### src/rtl/rf_context_ctrl.sv
// rf_context_ctrl: sequences a save, restore or swap of the RF state chain.
// The array is halted, the registers are snapshotted into the shadow chain,
// the chain is shifted bit-serially against an external context store (with
// per-bit flow control), and the shadow is optionally loaded back into the
// registers. One instance sits between the context manager and one RF chain.
module rf_context_ctrl #(
    parameter int STATE_LENGTH = 128,
    parameter int CNT_WIDTH    = 8,
    parameter int DRAIN_CYCLES = 2
) (
    input  logic       iClk,
    input  logic       iReset,
    input  logic       iReq,
    input  logic [1:0] iMode,
    output logic       oAck,
    output logic       oBusy,
    output logic       oDone,
    output logic       oHalt,
    output logic       oOldStateOut,
    output logic       oNewStateIn,
    output logic       oStateShift,
    output logic       oStateDataIn,
    input  logic       iStateDataOut,
    input  logic       iCtxData,
    input  logic       iCtxStall,
    output logic       oCtxData,
    output logic       oCtxValid
);

    // Mode encoding: bit0 = capture the live registers, bit1 = load new ones.
    localparam logic [1:0] MODE_NULL = 2'b00;

    // Final bit index of the chain and final drain cycle index.
    localparam logic [CNT_WIDTH-1:0] LAST_BIT   = CNT_WIDTH'(STATE_LENGTH - 1);
    localparam logic [3:0]           LAST_DRAIN = 4'(DRAIN_CYCLES - 1);

    typedef enum logic [2:0] {
        IDLE,
        DRAIN,
        SNAP,
        SHIFT,
        LOAD,
        DONE
    } state_t;

    state_t               state;
    logic [1:0]           mode;
    logic [3:0]           drain_cnt;
    logic [CNT_WIDTH-1:0] bit_cnt;

    logic ack_q;
    logic busy_q;
    logic done_q;
    logic halt_q;
    logic snap_q;
    logic load_q;

    logic in_shift;
    logic shift_go;

    // A shift only happens while the context store is ready; a stalled
    // cycle moves nothing, so the chain and the store stay in lockstep.
    assign in_shift = (state == SHIFT);
    assign shift_go = in_shift & ~iCtxStall;

    // Sequencer: state transitions plus registered control strobes, which
    // are set on the edge that enters the state they belong to.
    always_ff @(posedge iClk or negedge iReset) begin
        if (!iReset) begin
            state     <= IDLE;
            mode      <= MODE_NULL;
            drain_cnt <= '0;
            bit_cnt   <= '0;
            ack_q     <= 1'b0;
            busy_q    <= 1'b0;
            done_q    <= 1'b0;
            halt_q    <= 1'b0;
            snap_q    <= 1'b0;
            load_q    <= 1'b0;
        end else begin
            ack_q  <= 1'b0;
            done_q <= 1'b0;
            snap_q <= 1'b0;
            load_q <= 1'b0;
            case (state)
                IDLE: begin
                    if (iReq) begin
                        mode   <= iMode;
                        ack_q  <= 1'b1;
                        busy_q <= 1'b1;
                        if (iMode == MODE_NULL) begin
                            state  <= DONE;
                            done_q <= 1'b1;
                        end else begin
                            state     <= DRAIN;
                            halt_q    <= 1'b1;
                            drain_cnt <= '0;
                        end
                    end
                end
                DRAIN: begin
                    if (drain_cnt == LAST_DRAIN) begin
                        drain_cnt <= '0;
                        bit_cnt   <= '0;
                        if (mode[0]) begin
                            state  <= SNAP;
                            snap_q <= 1'b1;
                        end else begin
                            state <= SHIFT;
                        end
                    end else begin
                        drain_cnt <= drain_cnt + 4'd1;
                    end
                end
                SNAP: begin
                    state   <= SHIFT;
                    bit_cnt <= '0;
                end
                SHIFT: begin
                    if (!iCtxStall) begin
                        if (bit_cnt == LAST_BIT) begin
                            bit_cnt <= '0;
                            if (mode[1]) begin
                                state  <= LOAD;
                                load_q <= 1'b1;
                            end else begin
                                state  <= DONE;
                                done_q <= 1'b1;
                            end
                        end else begin
                            bit_cnt <= bit_cnt + 1'b1;
                        end
                    end
                end
                LOAD: begin
                    state  <= DONE;
                    done_q <= 1'b1;
                end
                DONE: begin
                    state  <= IDLE;
                    busy_q <= 1'b0;
                    halt_q <= 1'b0;
                end
                default: begin
                    state  <= IDLE;
                    busy_q <= 1'b0;
                    halt_q <= 1'b0;
                end
            endcase
        end
    end

    assign oAck         = ack_q;
    assign oBusy        = busy_q;
    assign oDone        = done_q;
    assign oHalt        = halt_q;
    assign oOldStateOut = snap_q;
    assign oNewStateIn  = load_q;

    // Serial datapath: restores feed the chain from the store, save-only
    // recirculates so the shadow ends up holding its snapshot again.
    assign oStateShift  = shift_go;
    assign oCtxValid    = shift_go;
    assign oStateDataIn = in_shift & (mode[1] ? iCtxData : iStateDataOut);
    assign oCtxData     = in_shift & iStateDataOut;

endmodule

### config.mk
export PLATFORM = ihp-sg13g2
export DESIGN_NAME = rf_context_ctrl
export DESIGN_NICKNAME = d
export VERILOG_FILES = /design/src/rtl/rf_context_ctrl.sv
export SDC_FILE = /design/constraint.sdc
export NUM_CORES = 1
export LEC_CHECK = 0
export ABC_AREA = 0
export BUFFER_PORTS_ARGS = -buffer_cell sg13g2_buf_2
export CAP_MARGIN = 15
export CORE_MARGIN = 25
export CORE_UTILIZATION = 34
export CTS_BUF_LIST = sg13g2_buf_2
export DETAILED_ROUTE_END_ITERATION = 6
export PLACE_DENSITY = 0.63
export SLEW_MARGIN = 20
export SYNTH_ARGS = -nofsm -noshare
export SYNTH_HDL_FRONTEND = slang
export SYNTH_SLANG_ARGS = --single-unit
### constraint.sdc
create_clock -name iClk -period 1.3 [get_ports iClk]
set_input_delay 0.26 -clock iClk [delete_from_list [all_inputs] [get_ports iClk]]
set_output_delay 0.26 -clock iClk [all_outputs]
set_load 0.03 [all_outputs]
==> results of run 1 <==
[cells in the mapped netlist, drive strengths merged]
| library cell | n | area [µm²] |
|---|---|---|
| buf | 6 | 92.5 |
| inv | 11 | 59.9 |
| a21oi | 9 | 87.1 |
| mux2 | 2 | 36.3 |
| or2 | 1 | 9.07 |
| and3 | 3 | 38.1 |
| a21o | 2 | 25.4 |
| or4 | 1 | 14.5 |
| nand2b | 3 | 27.2 |
| xor2 | 1 | 14.5 |
| and2 | 1 | 9.07 |
| o21ai | 11 | 99.8 |
| nand3b | 4 | 50.8 |
| nor3 | 5 | 45.4 |
| a22oi | 3 | 32.5 |
| nor4 | 1 | 10.9 |
| nor2 | 13 | 98.0 |
| nor2b | 3 | 27.2 |
| nand2 | 14 | 102 |
| nand3 | 5 | 45.4 |
| or3 | 1 | 12.7 |
| xnor2 | 1 | 14.5 |
| nand4 | 5 | 54.4 |
| a221oi | 3 | 43.5 |
| dfrbpq | 23 | 1130 |
| and4 | 1 | 14.5 |
[sequential cells by signal, indices dropped and copies added (netlist names)]
name	cells
drain_cnt	4
oBusy	1
state	3
oNewStateIn	1
oOldStateOut	1
oAck	1
bit_cnt	8
oDone	1
oHalt	1
mode	2
[timing repair]
item,CTS,global route
endpoints found under the setup margin,1,4
pin swaps,0,1
setup buffers,0,4
hold buffers,0,0
gates resized for setup,1,3
endpoints found under the hold margin,0,0
cloned,0,0
[area by class of cell]
| cell class | instances | area (µm²) | share of cell area [%] |
|---|---|---|---|
| clock buffers | 5 | 45.4 | 1.87 |
| multi-input cells | 93 | 916 | 37.8 |
| clock inverters | 1 | 5.44 | 0.225 |
| repair buffers | 32 | 265 | 10.9 |
| flip-flops and latches | 23 | 1130 | 46.7 |
| inverters | 11 | 59.9 | 2.47 |
[metrics by stage]
| step | std cells | worst slack [ns] | cell area (µm²) | power (W) |
|---|---|---|---|---|
| after floorplan | 133 | 0.160 | 2190 | 0.00167 |
| after global placement | 155 | 0.265 | 2330 | 0.00176 |
| after detailed placement | 155 | 0.231 | 2330 | 0.00179 |
| after CTS | 161 | 0.0264 | 2390 | 0.00201 |
| after global routing | 165 | 0.00864 | 2420 | 0.00211 |
| final | 165 | 0.109 | 2420 | 0.00201 |
[cell usage in the layout (no fill, tap or decap), drive strengths merged, types with 2 or more instances in the layout]
cell	count
a21o	2
a21oi	9
a221oi	3
a22oi	3
and3	3
buf	37
dfrbpq	23
inv	12
mux2	2
nand2	14
nand2b	3
nand3	5
nand3b	4
nand4	5
nor2	13
nor2b	3
nor3	5
o21ai	11
[power breakdown]
part	switching, W	total (W)	internal, W
clock network	0.000147	0.000227	0.0000794
registers	0.000126	0.00132	0.00119
logic	0.000267	0.000460	0.000192
total	0.000540	0.00201	0.00147
[worst max path at each step]
| stage | startpoint | end | slack, ns | cells after the start |
|---|---|---|---|---|
| 6_report | state[1] | oStateDataIn | 0.11 | 4 |
| 3_5_place_dp | state[0] | oCtxData | 0.23 | 4 |
| 5_1_grt | state[1] | oStateDataIn | 0.009 | 4 |
| 3_3_place_gp | state[0] | oCtxData | 0.27 | 4 |
| 2_1_floorplan | state[1] | oStateShift | 0.16 | 4 |
| 4_1_cts | state[0] | oStateDataIn | 0.03 | 4 |
[cell families after synthesis]
| kind of cell | count (synthesis) |
|---|---|
| flip-flops | 23 |
| multiplexers | 2 |
| AND/OR/NAND/NOR | 61 |
| XOR/XNOR | 2 |
| buffers and inverters | 17 |
| AO/OA/AOI/OAI | 28 |
[per-layer routing]
layer	wire, µm	vias up
Metal5	0	-
Metal4	77	0
Metal3	1840	18
Metal2	2240	457
Metal1	-	544
==> flow_summary.ini, run 1 <==
[outcome]
status = finished clean

[floorplan]
num_tap_cells = 0
core_area_mm2 = 0.00602
ios = 18
fp.dieW_um = 130
placement_rows = 20
die_area_mm2 = 0.0170
initial_core_util_pct = 36.4
die_h_um = 130

[timing]
setup_tns_ns = 0
slew_viol_final = 0
finalCriticalPeriod_ns = 1.19
fin_crit_sh_pct = 91.6
worstMarginPinSlew_ns = 0.222
clock_skew_ns = 0.00931
hold_slack_ns = 0.257
rsz0062_at_grt = false
relSlewSlack_pct = 91.1
drv_fanout = 0
max_freq_mhz = 840
setup_viol = 0
hold_viol = 0

[detailed_routing]
routed_via_density = 6.18
drt-wirelength-per-cell_um = 25.2
first_iter_violations = 63
ant_nets = 0
totalWireLength_mm = 4.16
drc = 0
vias = 1019
dr.pass1.iters = 4

[finish]
fin_nets = 174
area_growth_pct = 10.5
drive_above_1_share_pct = 17.0
fillCellCount = 386
diodes = 0
post-route-util_pct = 40.2

[placed_design]
gp_congestion = 0.487
numPortBuffers = 17
dp_hpwl_mm = 3.21

[power]
ir_drop_uv = 5660
powerDensity_mw_per_mm2 = 828
leakage_nw = 235

[synthesis]
synthMuxAreaShare_pct = 1.66
ys_ff_latch = 23
synth_xor_area_share_pct = 1.32
ys.warnings.count = 1
avgSynthCellArea_um2 = 16.5
ys_seq_area_share_pct = 51.4
synth-compound-area-share_pct = 13.2
synthDistinctLibCells = 29
syn_area_mm2 = 0.00219
synthCells = 133
synthSimpleGateAreaFrac_pct = 25.5
synth_comb_area_leader = simple AND/OR/NAND/NOR gates
synth_nets = 141

[clocking]
clock_latency_ns = 0.20
cts_buffer_depth = 2
cts_made_buffers = 5
clk_pin_slew_ns = 0.07
htree_levels = 2
cts_sinks = 23
cts_tree = done
cts-root-buf = buf_2

[global_route]
use_metal2_pct = 8.30
grt_max_degree = 9
use_metal3_pct = 5.41
grt_first_pass_wirelength_mm = 6.48
grt_usage_pct = 3.35
grt-busiest-layer = Metal2
first_global_vias = 1027
gr-usage-metal4_pct = 0
antenna_found_initial = 0
overflow = 0

[critical_path]
cp-end-kind = output pin
cpPeakStageDelay_ns = 0.24
crit_required_ns = 1.04
rr_endpoint = bit_cnt[6]
crit_top_cell = buf_2
cp_slowest_cell = dfrbpq_2
start_kind = flop
path_buf_inv = 2
r2r_slack_ns = 0.23
cp_max_fo = 8
reg2regPathDepth = 4
crit_path_cell_trace = nand3b_1 > buf_2 > a21oi_1 > buf_2
critPathArrivalTime_ns = 0.93
worstReg2RegStart = bit_cnt[0]
crit_family = buffers and inverters
crit_type = reg -> out

[run]
maxCapViolCount = 0

[min_path]
hp-class = in -> async
(Power assumes the default switching activity.)
==> run 2: changes to the inputs <==
--- a/config.mk
+++ b/config.mk
@@ -8,11 +8,14 @@
 export ABC_AREA = 0
 export BUFFER_PORTS_ARGS = -buffer_cell sg13g2_buf_2
 export CAP_MARGIN = 15
+export CELL_PAD_IN_SITES_DETAIL_PLACEMENT = 0
+export CELL_PAD_IN_SITES_GLOBAL_PLACEMENT = 2
 export CORE_MARGIN = 25
 export CORE_UTILIZATION = 34
 export CTS_BUF_LIST = sg13g2_buf_2
 export DETAILED_ROUTE_END_ITERATION = 6
-export PLACE_DENSITY = 0.63
+export PLACE_DENSITY = 0.85
+export SKIP_LAST_GASP = 1
 export SLEW_MARGIN = 20
 export SYNTH_ARGS = -nofsm -noshare
 export SYNTH_HDL_FRONTEND = slang
==> constraint.sdc (replaced) <==
create_clock -name iClk -period 1.3 [get_ports iClk]
set_input_delay 0 -clock iClk [delete_from_list [all_inputs] [get_ports iClk]]
set_output_delay 0 -clock iClk [all_outputs]
set_load 0.03 [all_outputs]
==> run 2 against run 1 <==
Against the previous run: register-to-register slack got worse by 0.02 ns; clock-buffer cell count unchanged; sequential power about the same; fmax rose by 6.4%; global-route usage decreased by 0.075 points; clock power hardly changed; critical path type unchanged.
==> flow_summary.ini, run 2 (same netlist as run 1, synthesis figures left out) <==
[outcome]
status = finished clean

[detailed_routing]
routed_via_density = 6.16
first_iter_violations = 74
ant_nets = 0
dr.pass1.iters = 4
vias = 1010
drt-wirelength-per-cell_um = 23.5
totalWireLength_mm = 3.86
drc = 0

[timing]
max_freq_mhz = 894
setup_slack_ns = 0.181
worstMarginPinSlew_ns = 0.338
fin_crit_sh_pct = 86.1
clock_skew_ns = 0.0128
slew_viol_final = 0
relSlewSlack_pct = 86.5
finalCriticalPeriod_ns = 1.12
drv_fanout = 0
rsz0062_at_grt = false
hold_viol = 0
setup_viol = 0
setup_tns_ns = 0
hold_slack_ns = 0.0207

[clocking]
hold_buffers = 3
clock_latency_ns = 0.20
cts_resized = 0
htree_levels = 2
cts-root-buf = buf_2
clk_pin_slew_ns = 0.08
cts_made_buffers = 5
cts_tree = done
cts_buffer_depth = 2
cts_sinks = 23
cts_setup_buffers = 0

[floorplan]
die_area_mm2 = 0.0170
num_tap_cells = 0
ios = 18
fp.dieW_um = 130
die_h_um = 130
placement_rows = 20
core_area_mm2 = 0.00602
initial_core_util_pct = 36.4

[finish]
area_growth_pct = 11.0
fillCellCount = 398
drive_above_1_share_pct = 14.6
final_common_cell = dfrbpq_1
top_regs = bit_cnt (8), drain_cnt (4), state (3)
layout_common_cells = dfrbpq_1 (23), buf_2 (22), nand2_1 (14)
largest_reg_flops = 8
fin_cells = 164
regMostFlops = bit_cnt
diodes = 0
fin_nets = 173

[power]
powerDensity_mw_per_mm2 = 818
ir_drop_uv = 4390
leakage_nw = 230

[global_route]
grt_max_degree = 9
first_global_vias = 1040
grt_first_pass_wirelength_mm = 6.31
antenna_found_initial = 0
overflow = 0
grt_usage_pct = 3.27

[placed_design]
dp_cells = 155
place_ws_ns = 0.219
gp_congestion = 0.481
numPortBuffers = 17
dp_hpwl_mm = 3.02

[critical_path]
reg2regPathDepth = 4
cp_max_fo = 6
endpoint = oCtxData
crit_type = reg -> out
crit_required_ns = 1.30
cp-end-kind = output pin
worstReg2RegStart = bit_cnt[0]
cp-startpoint = state[0]
critPathArrivalTime_ns = 1.12
start_kind = flop
r2r_slack_ns = 0.21
rr_endpoint = bit_cnt[6]

[min_path]
hp-class = in -> reg

[run]
maxCapViolCount = 0
==> run 2: changes by cell type in the layout (fill, tap and decap cells not counted), sizes merged <==
| cell | delta |
|---|---|
| buf | -4 |
| dlygate4sd3 | +3 |
==> run 2: stage by stage <==
step	utilization [%]	cell area, µm²	power (W)
final	40.4	2430	0.00199
after global routing	40.4	2430	0.00211
after CTS	40.4	2430	0.00201
after detailed placement	38.7	2330	0.00178
after global placement	38.7	2330	0.00176
after floorplan	-	2190	0.00167
==> run 2: per-layer routing <==
layer / share of wire (%) / routed length, µm / global-route usage (%)
Metal2: 53 / 2030 / 7.74
Metal3: 47 / 1810 / 5.57
Metal4: 0.44 / 17 / 0
Metal5: 0 / 0 / 0
==> run 2: how the worst min path moves through the flow <==
stage,slack [ns],cells past startpoint,start,to
6_report,0.02,3,iReq,oAck
5_1_grt,0.02,3,iReq,oBusy
3_3_place_gp,0.19,1,iReset,bit_cnt[3]
3_5_place_dp,0.19,1,iReset,bit_cnt[3]
4_1_cts,0.01,3,iReq,oAck
2_1_floorplan,0.07,1,iCtxStall,oCtxValid
==> run 2: power by group <==
| group | switching [W] | internal (W) |
|---|---|---|
| Sequential | 0.000119 | 0.00119 |
| Clock | 0.000150 | 0.0000795 |
| Combinational | 0.000257 | 0.000194 |
| Total | 0.000526 | 0.00147 |
==> run 2: area by class of cell <==
class	instances	area, µm²	share of cell area, %
multi-input cells	93	913	37.5
clock buffers	5	45.4	1.86
repair buffers	31	283	11.6
flip-flops and latches	23	1130	46.3
clock inverters	1	5.44	0.224
inverters	11	59.9	2.46
==> run 2: critical path, cell delays in order, from the launching register on <==
cell and delay, ns:
dfrbpq_1 0.24, buf_1 0.15, nand2_1 0.09, nor2_1 0.18, and2_1 0.14, buf_2 0.12
==> run 3: changes to the inputs <==
--- a/config.mk
+++ b/config.mk
@@ -14,7 +14,7 @@
 export CORE_UTILIZATION = 34
 export CTS_BUF_LIST = sg13g2_buf_2
 export DETAILED_ROUTE_END_ITERATION = 6
-export PLACE_DENSITY = 0.85
+export PLACE_DENSITY = 0.79
 export SKIP_LAST_GASP = 1
 export SLEW_MARGIN = 20
 export SYNTH_ARGS = -nofsm -noshare
==> run 3 against run 2 <==
Against the previous run: critical endpoint unchanged; routed wire length is 0.91% lower; clock-buffer cell count stayed put; core utilization fell by 0.24 points.
==> flow_summary.ini, run 3 (same netlist as run 1, synthesis figures left out) <==
[power]
pwr-share-clk_pct = 11.3
ir_drop_uv = 5600
pwr-share-comb_pct = 23.0
powerDensity_mw_per_mm2 = 824
leakage_nw = 235
p_int_w = 0.00146
seqPwrFrac_pct = 65.6
switching_share_pct = 26.5
p_sw_w = 0.000529

[detailed_routing]
first_iter_violations = 36
drt-wirelength-per-cell_um = 23.4
dr.pass1.iters = 4
totalWireLength_mm = 3.82
drc = 0
ant_nets = 0
vias = 1002
routed_via_density = 6.15

[clocking]
cts_buffer_depth = 2
cts_sinks = 23
htree_levels = 2
cts-root-buf = buf_2
cts_tree = done
clock_latency_ns = 0.20
clk_pin_slew_ns = 0.07
cts_made_buffers = 5

[global_route]
grt_first_pass_wirelength_mm = 6.03
antenna_found_initial = 0
grt_max_degree = 9
grt_usage_pct = 3.12
first_global_vias = 1005
overflow = 0

[critical_path]
cp_slowest_cell = dfrbpq_1
crit_family = simple AND/OR/NAND/NOR gates
crit_type = reg -> out
start_kind = flop
cpPeakStageDelay_ns = 0.23
critPathArrivalTime_ns = 1.12
cp-end-kind = output pin
cp_max_fo = 7
crit_path_cell_trace = buf_1 > nand2_1 > nor2_1 > and2_1 > buf_2
crit_required_ns = 1.30
path_buf_inv = 2

[timing]
clock_skew_ns = 0.00232
relSlewSlack_pct = 91.2
slew_viol_final = 0
setup_viol = 0
worstMarginPinSlew_ns = 0.219
hold_viol = 0
setup_tns_ns = 0
drv_fanout = 0
finalCriticalPeriod_ns = 1.12
rsz0062_at_grt = false
fin_crit_sh_pct = 85.9
max_freq_mhz = 896

[finish]
fillCellCount = 384
largest_reg_flops = 8
post-route-util_pct = 40.2
diodes = 0
finalInstanceArea_mm2 = 0.00242
layout_common_cells = dfrbpq_1 (23), buf_2 (23), nand2_1 (14)
fin_nets = 172
drive_above_1_share_pct = 15.3
area_growth_pct = 10.3
regMostFlops = bit_cnt
top_regs = bit_cnt (8), drain_cnt (4), state (3)

[placed_design]
dpl_cell_area_mm2 = 0.00234
numPortBuffers = 17
gp_congestion = 0.478
dp_hpwl_mm = 3.01

[floorplan]
initial_core_util_pct = 36.4
ios = 18
num_tap_cells = 0
placement_rows = 20
die_h_um = 130
die_area_mm2 = 0.0170
core_area_mm2 = 0.00602
fp.dieW_um = 130

[min_path]
hp-class = in -> reg

[run]
maxCapViolCount = 0

[outcome]
status = finished clean
==> run 3: cell types whose count changed in the layout (fill, tap and decap cells not counted) <==
cell,before,now
buf_2,22,23
buf_1,11,10
dlygate4sd3_1,3,2
==> run 3: cell type report <==
| class | count | area (µm²) | share of cell area [%] |
|---|---|---|---|
| flip-flops and latches | 23 | 1130 | 46.6 |
| clock inverters | 1 | 5.44 | 0.225 |
| multi-input cells | 93 | 913 | 37.7 |
| clock buffers | 5 | 45.4 | 1.88 |
| inverters | 11 | 59.9 | 2.48 |
| repair buffers | 30 | 269 | 11.1 |
==> run 3: timing repair <==
| item | 4_1_cts | 5_1_grt |
|---|---|---|
| setup buffers | 0 | 0 |
| hold buffers | 2 | 0 |
| hold endpoints to repair | 2 | 0 |
| resized for setup | 0 | 0 |
==> run 3: path summary, 6_finish.rpt <==
check / startpoint / end / slack, ns / depth (start not counted)
worst max-delay path: state[1] / oCtxData / 0.18 / 5
worst min register to register: mode[0] / oOldStateOut / 0.30 / 1
min in group asynchronous: iReset / bit_cnt[5] / 0.03 / 1
worst min-delay path: iReq / oAck / 0.02 / 3
worst max register to register: bit_cnt[0] / oDone / 0.21 / 4
max in group asynchronous: iReset / oBusy / 0.91 / 3
==> run 3: through the flow <==
stage | setup WS [ns] | hold slack, ns | total power, W | std cells
2_1_floorplan | 0.256 | 0.0724 | 0.00167 | 133
3_3_place_gp | 0.261 | 0.205 | 0.00177 | 155
3_5_place_dp | 0.236 | 0.211 | 0.00178 | 155
4_1_cts | 0.166 | 0.00785 | 0.00201 | 163
5_1_grt | 0.0664 | 0.00454 | 0.00211 | 163
6_report | 0.184 | 0.0208 | 0.00199 | 163
==> run 3: per-layer routing <==
metal   GRT usage, %  part of all wire [%]  vias up  wire length (µm)
Metal2          7.43                    52      451              2000
Metal1             -                     -      538                 -
Metal4             0                   1.9        0                73
Metal5             0                     0        -                 0
Metal3          5.26                    46       13              1750
==> run 3: power groups by stage <==
| stage | clock network [W] | logic, W | registers, W |
|---|---|---|---|
| after CTS | 0.000239 | 0.000461 | 0.00131 |
| after detailed placement | 0 | 0.000454 | 0.00133 |
| after global routing | 0.000266 | 0.000518 | 0.00133 |
| after floorplan | 0 | 0.000353 | 0.00131 |
| final | 0.000226 | 0.000459 | 0.00131 |
| after global placement | 0 | 0.000444 | 0.00132 |
==> run 3: tightest hold or removal path, cell delays in order <==
cell	delay, ns
buf_2	0.07
nand3_1	0.08
inv_1	0.04
